### config.mk
export PLATFORM = ihp-sg13g2
export DESIGN_NAME = n_bit_down_timer
export DESIGN_NICKNAME = d
export VERILOG_FILES = /design/src/rtl/n_bit_down_timer.sv
export SDC_FILE = /design/constraint.sdc
export NUM_CORES = 1
export LEC_CHECK = 0
export ABC_AREA = 1
export BUFFER_PORTS_ARGS = -buffer_cell sg13g2_buf_2
export CAP_MARGIN = 30
export CORE_AREA = 20 20 83 86
export DETAILED_ROUTE_END_ITERATION = 7
export DIE_AREA = 0 0 103 106
export GPL_ROUTABILITY_DRIVEN = 0
export PLACE_DENSITY = 0.49
export SETUP_SLACK_MARGIN = 0.15
export SLEW_MARGIN = 20
export SYNTH_ARGS = -nofsm -noshare
export SYNTH_HDL_FRONTEND = slang
export SYNTH_SLANG_ARGS = --single-unit
### constraint.sdc
create_clock -name clk -period 1.05 [get_ports clk]
set_clock_uncertainty 0.15 [all_clocks]
set_input_delay 0.105 -clock clk [delete_from_list [all_inputs] [get_ports clk]]
set_output_delay 0.105 -clock clk [all_outputs]
set_load 0.02 [all_outputs]
### src/rtl/n_bit_down_timer.sv
// n_bit_down_timer: loadable N-bit down-counter with one-shot / auto-reload modes.
//   Loaded with a start value, decrements once per enabled cycle while running,
//   and pulses done_o for one cycle at terminal count.
// Ports:
//   clk            rising-edge clock
//   reset_i        asynchronous active-high reset
//   load_i         synchronous load/restart strobe (samples load_val_i)
//   load_val_i     start/reload value
//   enable_i       count enable
//   stop_i         synchronous abort to IDLE, count held
//   auto_reload_i  1 = periodic, 0 = one-shot (sampled at terminal count)
//   cout_o         current count
//   zero_o         cout_o == 0
//   done_o         one-cycle terminal-count pulse
//   busy_o         high while running
module n_bit_down_timer #(
  parameter int unsigned CNT_BIT_WIDTH = 3
) (
  input  logic                     clk,
  input  logic                     reset_i,
  input  logic                     load_i,
  input  logic [CNT_BIT_WIDTH-1:0] load_val_i,
  input  logic                     enable_i,
  input  logic                     stop_i,
  input  logic                     auto_reload_i,
  output logic [CNT_BIT_WIDTH-1:0] cout_o,
  output logic                     zero_o,
  output logic                     done_o,
  output logic                     busy_o
);

  localparam int unsigned W = CNT_BIT_WIDTH;

  typedef enum logic {
    IDLE = 1'b0,
    RUN  = 1'b1
  } state_t;

  state_t         r_state;
  state_t         w_state_nxt;
  logic [W-1:0]   r_cnt;
  logic [W-1:0]   r_reload;
  logic [W-1:0]   w_cnt_nxt;
  logic [W-1:0]   w_reload_nxt;
  logic           r_zero;
  logic           r_done;
  logic           r_busy;
  logic           w_done_nxt;
  logic           w_terminal;

  // Terminal-count edge: only reached when neither load nor stop takes priority.
  assign w_terminal = (r_state == RUN) && !load_i && !stop_i && enable_i &&
                      (r_cnt == W'(1));

  // State register
  always_ff @(posedge clk or posedge reset_i) begin
    if (reset_i) begin
      r_state <= IDLE;
    end else begin
      r_state <= w_state_nxt;
    end
  end

  // Next-state logic
  always_comb begin
    w_state_nxt = r_state;
    case (r_state)
      IDLE: begin
        if (load_i && (load_val_i != '0)) begin
          w_state_nxt = RUN;
        end
      end
      RUN: begin
        if (load_i) begin
          if (load_val_i == '0) begin
            w_state_nxt = IDLE;
          end
        end else if (stop_i) begin
          w_state_nxt = IDLE;
        end else if (w_terminal && !auto_reload_i) begin
          w_state_nxt = IDLE;
        end
      end
      default: w_state_nxt = IDLE;
    endcase
  end

  // Output / datapath next values
  always_comb begin
    w_cnt_nxt    = r_cnt;
    w_reload_nxt = r_reload;
    w_done_nxt   = 1'b0;
    if (load_i) begin
      w_cnt_nxt    = load_val_i;
      w_reload_nxt = load_val_i;
    end else if ((r_state == RUN) && !stop_i && enable_i) begin
      if (r_cnt == W'(1)) begin
        // Reload skips the zero count so the period equals the reload value.
        w_done_nxt = 1'b1;
        w_cnt_nxt  = auto_reload_i ? r_reload : '0;
      end else if (r_cnt != '0) begin
        w_cnt_nxt = r_cnt - W'(1);
      end
    end
  end

  // Registered outputs
  always_ff @(posedge clk or posedge reset_i) begin
    if (reset_i) begin
      r_cnt    <= '0;
      r_reload <= '0;
      r_zero   <= 1'b1;
      r_done   <= 1'b0;
      r_busy   <= 1'b0;
    end else begin
      r_cnt    <= w_cnt_nxt;
      r_reload <= w_reload_nxt;
      r_zero   <= (w_cnt_nxt == '0);
      r_done   <= w_done_nxt;
      r_busy   <= (w_state_nxt == RUN);
    end
  end

  assign cout_o = r_cnt;
  assign zero_o = r_zero;
  assign done_o = r_done;
  assign busy_o = r_busy;

endmodule

* Yosys cells after proc, flatten, opt, wreduce, memory -nomap -nowiden
Index checks and enable logic that the tools add are counted.
Storage, ports and cells: logic and storage cells 37, output and inout port bits 6, input bits 9, flip-flop bits (word level) 9
Operators by class: bitwise logic cells 1, multiplexer cells 14, reduce and logical (&&, ||, !) cells 15, $add $sub $neg 1, eq/ne operators 1
Operator list (number):
- 3-bit two-way mux | 5
- 1-bit logical AND | 8
- 1-bit two-way mux | 8
- 3-bit logical NOT | 2
- 3-bit nonzero test | 2
- 3-bit by 1-bit == test with 1-bit output (second input constant) | 1
- 1-bit logical NOT | 3
- 3-bit by 1-bit subtractor with 3-bit output (second input constant) | 1
- 1-bit case mux with 2 select lines | 1
- 1-bit inverter | 1

* Longest topological paths before layout
Gate-level depths: netlist (run 1).
depth in word-level cells 10, mapped depth 9, depth with buffers taken out 9

* Worst setup path before layout (run 1)
OpenSTA, ideal clock, no wires.
path kind reg2reg, start register r_cnt[0] (netlist: cout_o[0]), end register r_zero (netlist: zero_o), library setup time 116 ps, required time 784 ps, stages on the path, launching flop included 9, arrival time 693 ps, clock period less this slack 960 ps, setup slack 90 ps, buffers on the path 0, cell sequence dfrbpq_1 -> inv_2 -> nor3_2 -> nand3b_1 -> nand2_1 -> nand2_1 -> nand2_2 -> nor2_2 -> nand2_2
Between the ends: cells in the longest elaborated chain, start to end 6
Ends and longest elaborated chain:
- from (decl) | line 41 | logic [W-1:0] r_cnt;
- from (signal assigned) | line 116 | r_cnt <= w_cnt_nxt;
- 3-bit by 1-bit subtractor with 3-bit output or 3-bit nonzero test (tied branches) | line 102, 101
- 3-bit two-way mux | line 101 | end else if (r_cnt != '0) begin
- 3-bit two-way mux * | line 97 | if (r_cnt == W'(1)) begin
- 3-bit two-way mux * | line 96 | end else if ((r_state == RUN) && !stop_i && enable_i) begin
- 3-bit two-way mux * | line 93 | if (load_i) begin
- named net w_cnt_nxt[2] | line 43 | logic [W-1:0] w_cnt_nxt;
- 3-bit logical NOT * | line 118 | r_zero <= (w_cnt_nxt == '0);
- to (signal assigned) | line 118
- to (decl) | line 45 | logic r_zero;
Mark *: on every way through the listed nets, which the timed path passes. The rest lies on a longest branch. A chain may end at the register's enable or synchronous reset.

==> key figures, run 1 <==
STA
  • Max-Slew Margin vs Limit: 0.953
  • Max Slew Vio Count: 0
  • Period Utilization, post-route: 0.909
  • Final setup fails: 0
  • Fin. Hold Viols: 0
  • Worst slew pin tran: 117 ps
  • Tmin final: 955 ps
  • Pins over their fanout limit: 0
  • F_max: 1050 MHz
  • Setup_tns: 0 ps
  • RSZ-0062 raised after global routing: yes
  • Setup ws final: 95.1 ps

Yosys
  • Post-synthesis sequential area ratio: 0.483
  • Post-synth top area cell: dfrbpq_1
  • Seq cells post-synth: 9
  • Synth unique cells: 17
  • Mean Syn Cell Area: 14.0 µm²
  • Yosys warnings: 1
  • Top post-synthesis cells by area: dfrbpq_1 (48%), nand2_1 (14%), inv_1 (5.4%), o21ai_1 (5.0%), nand2_2 (4.8%)
  • Area of the mapped netlist: 913 µm²
  • Synthesized instance count: 65
  • Share of Yosys cell area claimed by the top area cell type: 0.483
  • Syn nets: 74

Floorplanning
  • Core footprint: 3770 µm²
  • Core Rows: 16
  • # IOs: 15
  • Die Wd: 103 µm
  • N_taps: 0
  • Die Y: 106 µm
  • Die Footprint: 10900 µm²
  • Starting Density: 0.242

Cells and area
  • Antenna cells: 0
  • Reg area: 448 µm²
  • Design area: 1180 µm²
  • Share of layout cells above drive strength 1: 0.467
  • Final nets: 100
  • Multi-input combinational cell area: 419 µm²
  • Area overhead of the layout relative to synthesis: 29.0%
  • # fillers: 264

Setup path
  • CP Class: reg -> reg
  • Setup crit start kind: flip-flop
  • Reg2reg start: busy_o$_DFF_PP0_
  • Worst Setup End Kind: flip-flop
  • CP required: 950 ps
  • Crit path max fanout: 4
  • R2r endpoint: zero_o$_DFF_PP1_
  • Crit path capture: zero_o$_DFF_PP1_
  • CP startpoint: busy_o$_DFF_PP0_
  • Crit path DAT: 850 ps
  • Worst r2r path cells: 5
  • Reg2reg setup slack: 100 ps

Global route
  • Total GRT Usage: 0.0244
  • Largest net degree at the start of global routing: 8
  • First-pass GRT wire length: 2760 µm
  • Initial antenna violation count: 0
  • Vias in the first global route: 508
  • Gr ovfl total: 0

Route
  • Vias/cell: 5.01
  • Via Count: 451
  • Post-Route WL: 1680 µm
  • Total DRC errors in the routed layout: 0
  • Average wire per standard cell: 18.6 µm
  • Final ANT Viol Nets: 0
  • Iteration-0 DRC Markers: 11
  • DR pass1 iterations: 3

Placement
  • Input/output buffers: 14
  • Dpl hpwl: 1390 µm
  • Cell Area, Placed: 1060 µm²
  • Pre-CTS WS: 98.7 ps

Pwr
  • Total power: 0.769 mW
  • Leakage: 167 nW
  • PwrDens: 653 nW/µm²
  • Worst VDD drop: 0.00413 V

Clocking
  • CTS tree: built
  • CTS Sinks: 9
  • Root Driver: buf_2
  • CTS clk-pin slew, worst paths: 60 ps
  • H-tree depth: 1
  • TritonCTS Buffers: 3
  • Clock Latency Late Sink: 160 ps
  • Maximum buffer depth of the clock tree: 2

Hold path
  • Min-delay worst type: in -> reg

Run status
  • Status: complete, no violations

Flow run
  • Max Cap Viol: 0
flip-flops by register name, summed over array words and instances, names as in the netlist:
register  flops
cout_o        3
r_reload      3
zero_o        1
done_o        1
busy_o        1
what timing repair did:
| action | 4_1_cts | 5_1_grt |
|---|---|---|
| endpoints found under the hold margin | 2 | 0 |
| endpoints found under the setup margin | 4 | 5 |
| hold buffers | 2 | 0 |
| setup buffers | 2 | 2 |
| resized for setup | 2 | 6 |
| pin swaps | 4 | 7 |
kinds of logic (layout without fill, tap and decap cells):
logic type / count (synthesis) / in the layout / synth area share
and+or+nand+nor: 37 / 37 / 0.352
buffers and inverters: 12 / 37 / 0.0855
DFF: 9 / 9 / 0.483
AOI/OAI and AO/OA: 7 / 7 / 0.0795
power by group:
group / switching, mW / internal, mW
clock network: 0.0731 / 0.0596
registers: 0.0168 / 0.492
logic: 0.0696 / 0.0570
how the worst min path moves through the flow:
stage                              end  slack (ps)  cells past startpoint               startpoint
2_1_floorplan  r_reload[0]$_DFFE_PP0P_          40                      1                   load_i
3_3_place_gp   r_reload[2]$_DFFE_PP0P_         130                      2  r_reload[2]$_DFFE_PP0P_
3_5_place_dp   r_reload[0]$_DFFE_PP0P_         140                      2  r_reload[0]$_DFFE_PP0P_
4_1_cts        r_reload[2]$_DFFE_PP0P_           3                      2                   load_i
5_1_grt        r_reload[0]$_DFFE_PP0P_           8                      3            load_val_i[0]
6_report       r_reload[0]$_DFFE_PP0P_           3                      3            load_val_i[0]
cell usage after synthesis, drive strengths merged:
library cell	count
inv	12
nor3	2
o21ai	5
nand2	22
dfrbpq	9
nor2	6
nand3b	1
nor2b	2
a21o	1
nand3	4
a21oi	1
per-layer routing:
| metal | track usage | routed length (µm) | up-vias |
|---|---|---|---|
| Metal5 | 0 | 0 | - |
| Metal4 | 0 | 0 | 0 |
| Metal3 | 0.0441 | 848 | 0 |
| Metal2 | 0.0547 | 827 | 194 |
| Metal1 | - | - | 257 |
through the flow:
stage,utilization,instances,hold slack (ps)
after CTS,0.303,88,2.92
after floorplan,-,65,35.9
after global routing,0.312,90,8.13
after global placement,0.280,80,132
after detailed placement,0.280,80,140
final,0.312,90,2.83
layout by cell type, fill, tap and decap left out, drive strengths merged:
master	netlist	layout
nand3	4	4
nor2	6	6
a21oi	1	1
nor2b	2	2
dfrbpq	9	9
nand2	22	22
nor3	2	2
dlygate4sd3	0	2
buf	0	22
inv	12	13
a21o	1	1
o21ai	5	5
nand3b	1	1
area by class of cell:
type                    count  area share
clock buffers               3      0.0231
clock inverters             1     0.00462
inverters                  12      0.0663
multi-input cells          44       0.356
flip-flops and latches      9       0.381
repair buffers             21       0.169
worst max-delay path, stage by stage (launching register included):
cell and delay [ps]:
dfrbpq_2 210, nand3_1 110, o21ai_1 130, nand2_2 80, a21oi_2 100, nand2_2 60
Power figures use the tool's default switching activity.
==> run 2: changes to the inputs <==
CTS_BUF_LIST = sg13g2_buf_4 sg13g2_buf_8   (was not set)
==> key figures, run 2 (same netlist as run 1, synthesis figures left out) <==
Placement
  • Dpl hpwl: 1390 µm (unchanged)
  • Inst Count DP: 80 (unchanged)
  • Input/output buffers: 14 (unchanged)
  • Pre-CTS WS: 98.7 ps (unchanged)
  • Cell Area, Placed: 1060 µm² (unchanged)

Global route
  • Initial antenna violation count: 0 (unchanged)
  • First-pass GRT wire length: 2820 µm (was 2760 µm)
  • Gr ovfl total: 0 (unchanged)
  • Largest net degree at the start of global routing: 8 (unchanged)
  • Vias in the first global route: 514 (was 508)
  • Total GRT Usage: 0.0250 (was 0.0244)

Setup path
  • Worst path most repeated cell: nand2_2 (unchanged)
  • CP max-delay cell: dfrbpq_2 (unchanged)
  • Worst r2r path cells: 8 (was 5)
  • CP Class: reg -> reg (unchanged)
  • CP Cell Sequence: inv_2 -> nor3_2 -> nand3b_1 -> nand2_2 -> nand2_2 -> nand2_2 -> nor2_2 -> nand2_2 (was nand3_1 -> o21ai_1 -> nand2_2 -> a21oi_2 -> nand2_2)
  • Setup crit start kind: flip-flop (unchanged)
  • Max stage delay on crit path: 210 ps (about the same)
  • Reg2reg start: cout_o[0]$_DFF_PP0_ (was busy_o$_DFF_PP0_)
  • Crit path max fanout: 5 (was 4)
  • CP required: 950 ps (about the same)
  • R2r endpoint: zero_o$_DFF_PP1_ (unchanged)
  • Reg2reg setup slack: 80 ps (was 100 ps)
  • Crit path DAT: 870 ps (was 850 ps)
  • Worst Setup End Kind: flip-flop (unchanged)

Hold path
  • Hold path startpoint: load_val_i[1] (was load_val_i[0])
  • Min-delay worst type: in -> reg (unchanged)
  • Hold Path Depth: 3 (unchanged)
  • Worst hold endpoint: busy_o$_DFF_PP0_ (was r_reload[0]$_DFFE_PP0P_)

Route
  • Vias/cell: 4.90 (was 5.01)
  • Iteration-0 DRC Markers: 5 (was 11)
  • Post-Route WL: 1800 µm (was 1680 µm)
  • DR pass1 iterations: 2 (was 3)
  • Via Count: 470 (was 451)
  • Metal4 WL: 0 µm (unchanged)
  • DR top layer: Metal3 (unchanged)
  • Total DRC errors in the routed layout: 0 (unchanged)
  • Wire length on Metal3: 857 µm (was 848 µm)
  • Average wire per standard cell: 18.8 µm (was 18.6 µm)
  • Final ANT Viol Nets: 0 (unchanged)
  • Wl on Metal2: 943 µm (was 827 µm)

STA
  • Max Slew Vio Count: 0 (unchanged)
  • Period Utilization, post-route: 0.921 (was 0.909)
  • Fin. Hold Viols: 0 (unchanged)
  • Final setup fails: 0 (unchanged)
  • F_max: 1030 MHz (was 1050 MHz)
  • Max-Slew Margin vs Limit: 0.952 (was 0.953)
  • RSZ-0062 raised after global routing: yes (unchanged)
  • Tmin final: 967 ps (was 955 ps)
  • Setup_tns: 0 ps (unchanged)
  • Worst slew pin tran: 119 ps (was 117 ps)
  • Pins over their fanout limit: 0 (unchanged)
  • Setup ws final: 83.4 ps (was 95.1 ps)

Pwr
  • Leakage: 163 nW (was 167 nW)
  • PwrDens: 660 nW/µm² (was 653 nW/µm²)
  • Worst VDD drop: 0.00485 V (was 0.00413 V)

Floorplanning
  • # IOs: 15 (unchanged)
  • N_taps: 0 (unchanged)
  • Die Footprint: 10900 µm² (unchanged)
  • Die Y: 106 µm (unchanged)
  • Core Rows: 16 (unchanged)
  • Die Wd: 103 µm (unchanged)
  • Starting Density: 0.242 (unchanged)
  • Core footprint: 3770 µm² (unchanged)

Cells and area
  • Antenna cells: 0 (unchanged)
  • Commonest non-fill, non-tap cells in the layout: buf_2 (15), nand2_1 (13), inv_1 (10) (was buf_2 (19), nand2_1 (14), inv_1 (10))
  • Share of layout cells above drive strength 1: 0.427 (was 0.467)
  • Utilization after layout: 0.335 (was 0.312)
  • Area overhead of the layout relative to synthesis: 38.4% (was 29.0%)
  • Design area: 1260 µm² (was 1180 µm²)
  • Leading cell type in the layout, fill and taps excluded: buf_2 (unchanged)
  • Final Non-Filler Cells: 96 (was 90)
  • Final nets: 106 (was 100)

Clocking
  • CTS tree: built (unchanged)
  • Maximum buffer depth of the clock tree: 2 (unchanged)
  • Clock Latency Late Sink: 170 ps (was 160 ps)
  • Root Driver: buf_4 (was buf_2)
  • CTS Sinks: 9 (unchanged)
  • CTS clk-pin slew, worst paths: 40 ps (was 60 ps)
  • H-tree depth: 1 (unchanged)
  • TritonCTS Buffers: 3 (unchanged)

Run status
  • Status: complete, no violations (unchanged)

Flow run
  • Max Cap Viol: 0 (unchanged)
[run 2: repair_timing]
item                                   CTS  global route
resized for setup                        1             6
endpoints found under the hold margin    3             0
pin swaps                                3            13
setup buffers                            3             4
setup endpoints to repair                3             5
hold buffers                             5             0
[run 2: power by group]
part | switching (mW) | internal (mW) | total [mW]
Clock | 0.0769 | 0.107 | 0.185
Sequential | 0.0165 | 0.494 | 0.511
Combinational | 0.0733 | 0.0647 | 0.138
[run 2: final cells by class]
class	instances	area [µm²]
clock buffer	3	43.5
multi-input combinational	44	419
inverter	12	78.0
clock inverter	1	5.44
fill	265	2510
sequential	9	448
timing repair buffer	27	269
[run 2: worst max-delay path by stage]
stage                              startpoint                  end
after floorplan           cout_o[0]$_DFF_PP0_     zero_o$_DFF_PP1_
after global placement    cout_o[0]$_DFF_PP0_     zero_o$_DFF_PP1_
after detailed placement  cout_o[0]$_DFF_PP0_     zero_o$_DFF_PP1_
after CTS                    busy_o$_DFF_PP0_     zero_o$_DFF_PP1_
after global routing      cout_o[0]$_DFF_PP0_  cout_o[2]$_DFF_PP0_
final                     cout_o[0]$_DFF_PP0_     zero_o$_DFF_PP1_
[run 2: per-stage QoR]
step / total power [mW] / hold WS [ps]
floorplan: 0.580 / 35.9
global placement: 0.626 / 132
detailed placement: 0.626 / 140
CTS: 0.828 / 16.2
global route: 0.873 / 29.7
finish: 0.833 / 23.1
[run 2: critical path, delay by kind of cell (launching register included)]
kind                   cells  cell delay, ps
buffers and inverters      1              40
AND/OR/NAND/NOR            7             440
flip-flops                 1             210
[run 2: layer usage]
metal	up-vias	GRT usage
Metal5	-	0
Metal4	0	0
Metal3	0	0.0451
Metal2	202	0.0566
Metal1	268	-
==> run 3: changes to the inputs <==
==> constraint.sdc (replaced) <==
create_clock -name clk -period 1.05 [get_ports clk]
set_clock_uncertainty 0.15 [all_clocks]
set_input_delay 0.0525 -clock clk [delete_from_list [all_inputs] [get_ports clk]]
set_output_delay 0.0525 -clock clk [all_outputs]
set_load 0.02 [all_outputs]
==> key figures, run 3 (same netlist as run 1, synthesis figures left out) <==
Clocking
  • CTS clk-pin slew, worst paths: 40 ps (about the same)
  • Maximum buffer depth of the clock tree: 2 (unchanged)
  • CTS tree: built (unchanged)
  • CTS Sinks: 9 (unchanged)
  • TritonCTS Buffers: 3 (unchanged)
  • H-tree depth: 1 (unchanged)
  • Clock Latency Late Sink: 170 ps (about the same)
  • Root Driver: buf_4 (unchanged)

Route
  • Average wire per standard cell: 19.7 µm (was 18.8 µm)
  • Post-Route WL: 2050 µm (was 1800 µm)
  • Vias/cell: 5.16 (was 4.90)
  • Via Count: 537 (was 470)
  • Iteration-0 DRC Markers: 24 (was 5)
  • Wire length on Metal3: 865 µm (was 857 µm)
  • Total DRC errors in the routed layout: 0 (unchanged)
  • Final ANT Viol Nets: 0 (unchanged)
  • DR pass1 iterations: 4 (was 2)
  • Wl on Metal2: 1100 µm (was 943 µm)
  • Metal4 WL: 78 µm (was 0 µm)

STA
  • Worst slew pin tran: 161 ps (was 119 ps)
  • F_max: 1070 MHz (was 1030 MHz)
  • Max Slew Vio Count: 0 (unchanged)
  • Max-Slew Margin vs Limit: 0.936 (was 0.952)
  • Fin. Hold Viols: 0 (unchanged)
  • Period Utilization, post-route: 0.894 (was 0.921)
  • Final setup fails: 0 (unchanged)
  • Tmin final: 939 ps (was 967 ps)
  • Pins over their fanout limit: 0 (unchanged)
  • Setup_tns: 0 ps (unchanged)
  • RSZ-0062 raised after global routing: yes (unchanged)

Cells and area
  • Commonest non-fill, non-tap cells in the layout: nand2_1 (16), buf_2 (15), buf_1 (11) (was buf_2 (15), nand2_1 (13), inv_1 (10))
  • Area overhead of the layout relative to synthesis: 47.5% (was 38.4%)
  • Share of layout cells above drive strength 1: 0.365 (was 0.427)
  • Design area: 1350 µm² (was 1260 µm²)
  • Final nets: 114 (was 106)
  • Leading cell type in the layout, fill and taps excluded: nand2_1 (was buf_2)
  • Antenna cells: 0 (unchanged)

Setup path
  • Setup crit start kind: flip-flop (unchanged)
  • Max stage delay on crit path: 200 ps (was 210 ps)
  • Crit path DAT: 840 ps (was 870 ps)
  • CP Cell Sequence: inv_1 -> nor2_2 -> nand3_1 -> nand2_1 -> nand2_1 -> nand2_1 -> nand2_2 -> nor2_2 -> nand2_2 (was inv_2 -> nor3_2 -> nand3b_1 -> nand2_2 -> nand2_2 -> nand2_2 -> nor2_2 -> nand2_2)
  • Buf/Inv on CP: 1 (unchanged)
  • Crit path max fanout: 4 (was 5)
  • CP Class: reg -> reg (unchanged)
  • Worst path most repeated cell: nand2_1 (was nand2_2)
  • CP max-delay cell: dfrbpq_2 (unchanged)
  • Worst Setup End Kind: flip-flop (unchanged)
  • CP delay by family, top: simple AND/OR/NAND/NOR gates (unchanged)
  • CP required: 950 ps (about the same)

Floorplanning
  • Die Wd: 103 µm (unchanged)
  • Die Footprint: 10900 µm² (unchanged)
  • # IOs: 15 (unchanged)
  • Starting Density: 0.242 (unchanged)
  • N_taps: 0 (unchanged)
  • Die Y: 106 µm (unchanged)
  • Core footprint: 3770 µm² (unchanged)
  • Core Rows: 16 (unchanged)

Run status
  • Status: complete, no violations (unchanged)

Global route
  • Largest net degree at the start of global routing: 7 (was 8)
  • Initial antenna violation count: 0 (unchanged)
  • Vias in the first global route: 564 (was 514)
  • First-pass GRT wire length: 3280 µm (was 2820 µm)
  • Gr ovfl total: 0 (unchanged)
  • Total GRT Usage: 0.0285 (was 0.0250)

Placement
  • Cell Area, Placed: 1050 µm² (was 1060 µm²)
  • Input/output buffers: 14 (unchanged)
  • Dpl hpwl: 1450 µm (was 1390 µm)

Pwr
  • Worst VDD drop: 0.00285 V (was 0.00485 V)
  • Leakage: 155 nW (was 163 nW)
  • PwrDens: 633 nW/µm² (was 660 nW/µm²)

Flow run
  • Max Cap Viol: 0 (unchanged)

Hold path
  • Min-delay worst type: in -> reg (unchanged)
==> run 3: cell types whose count changed in the layout (fill, tap and decap cells not counted), sizes merged <==
cell         previous run  this run
dlygate4sd3             5         9
buf                    25        29
==> run 3: final timing paths <==
path | from | endpoint | slack (ps) | depth (start not counted)
setup / recovery | busy_o$_DFF_PP0_ | zero_o$_DFF_PP1_ | 110 | 9
min in group asynchronous | reset_i | busy_o$_DFF_PP0_ | 60 | 2
hold / removal | load_i | r_reload[1]$_DFFE_PP0P_ | 30 | 4
hold reg to reg | r_reload[0]$_DFFE_PP0P_ | r_reload[0]$_DFFE_PP0P_ | 150 | 2
setup reg to reg | busy_o$_DFF_PP0_ | zero_o$_DFF_PP1_ | 110 | 9
max in group asynchronous | reset_i | cout_o[2]$_DFF_PP0_ | 500 | 3
==> run 3: power by group <==
group / internal, mW / switching [mW]
Sequential: 0.494 / 0.0166
Clock: 0.108 / 0.0817
Combinational: 0.0760 / 0.0766
==> run 3: area by class of cell <==
class                      instances  area [µm²]
sequential                         9         448
fill                             272        2430
multi-input combinational         44         408
timing repair buffer              35         363
inverter                          12        78.0
clock inverter                     1        5.44
clock buffer                       3        43.5
==> run 3: through the flow <==
step | setup WS (ps) | std cells | hold WS, ps | util | power [mW]
2_1_floorplan | 152 | 65 | -16.6 | - | 0.580
3_3_place_gp | 105 | 80 | 107 | 0.279 | 0.626
3_5_place_dp | 108 | 80 | 108 | 0.279 | 0.627
4_1_cts | 116 | 101 | 10.5 | 0.349 | 0.855
5_1_grt | 34.3 | 104 | 48.0 | 0.357 | 0.890
6_report | 111 | 104 | 27.3 | 0.357 | 0.853
==> run 3: worst register-to-register path, stage delays in order (launching register included) <==
cell	delay, ps
dfrbpq_2	200
inv_1	40
nor2_2	50
nand3_1	70
nand2_1	50
nand2_1	50
nand2_1	40
nand2_2	60
nor2_2	70
nand2_2	50
==> run 3: what timing repair did <==
| action | CTS | global route |
|---|---|---|
| pin swaps | 5 | 2 |
| hold buffers | 9 | 0 |
| setup buffers | 8 | 3 |
| gates resized for setup | 2 | 2 |
| endpoints found under the setup margin | 2 | 4 |
| hold endpoints to repair | 7 | 0 |
| gates cloned | 0 | 0 |
==> run 3: metal layers <==
layer	vias to the layer above	share of wire	track usage
Metal4	0	0.038	0
Metal1	287	-	-
Metal5	-	0	0
Metal3	14	0.42	0.0434
Metal2	236	0.54	0.0754
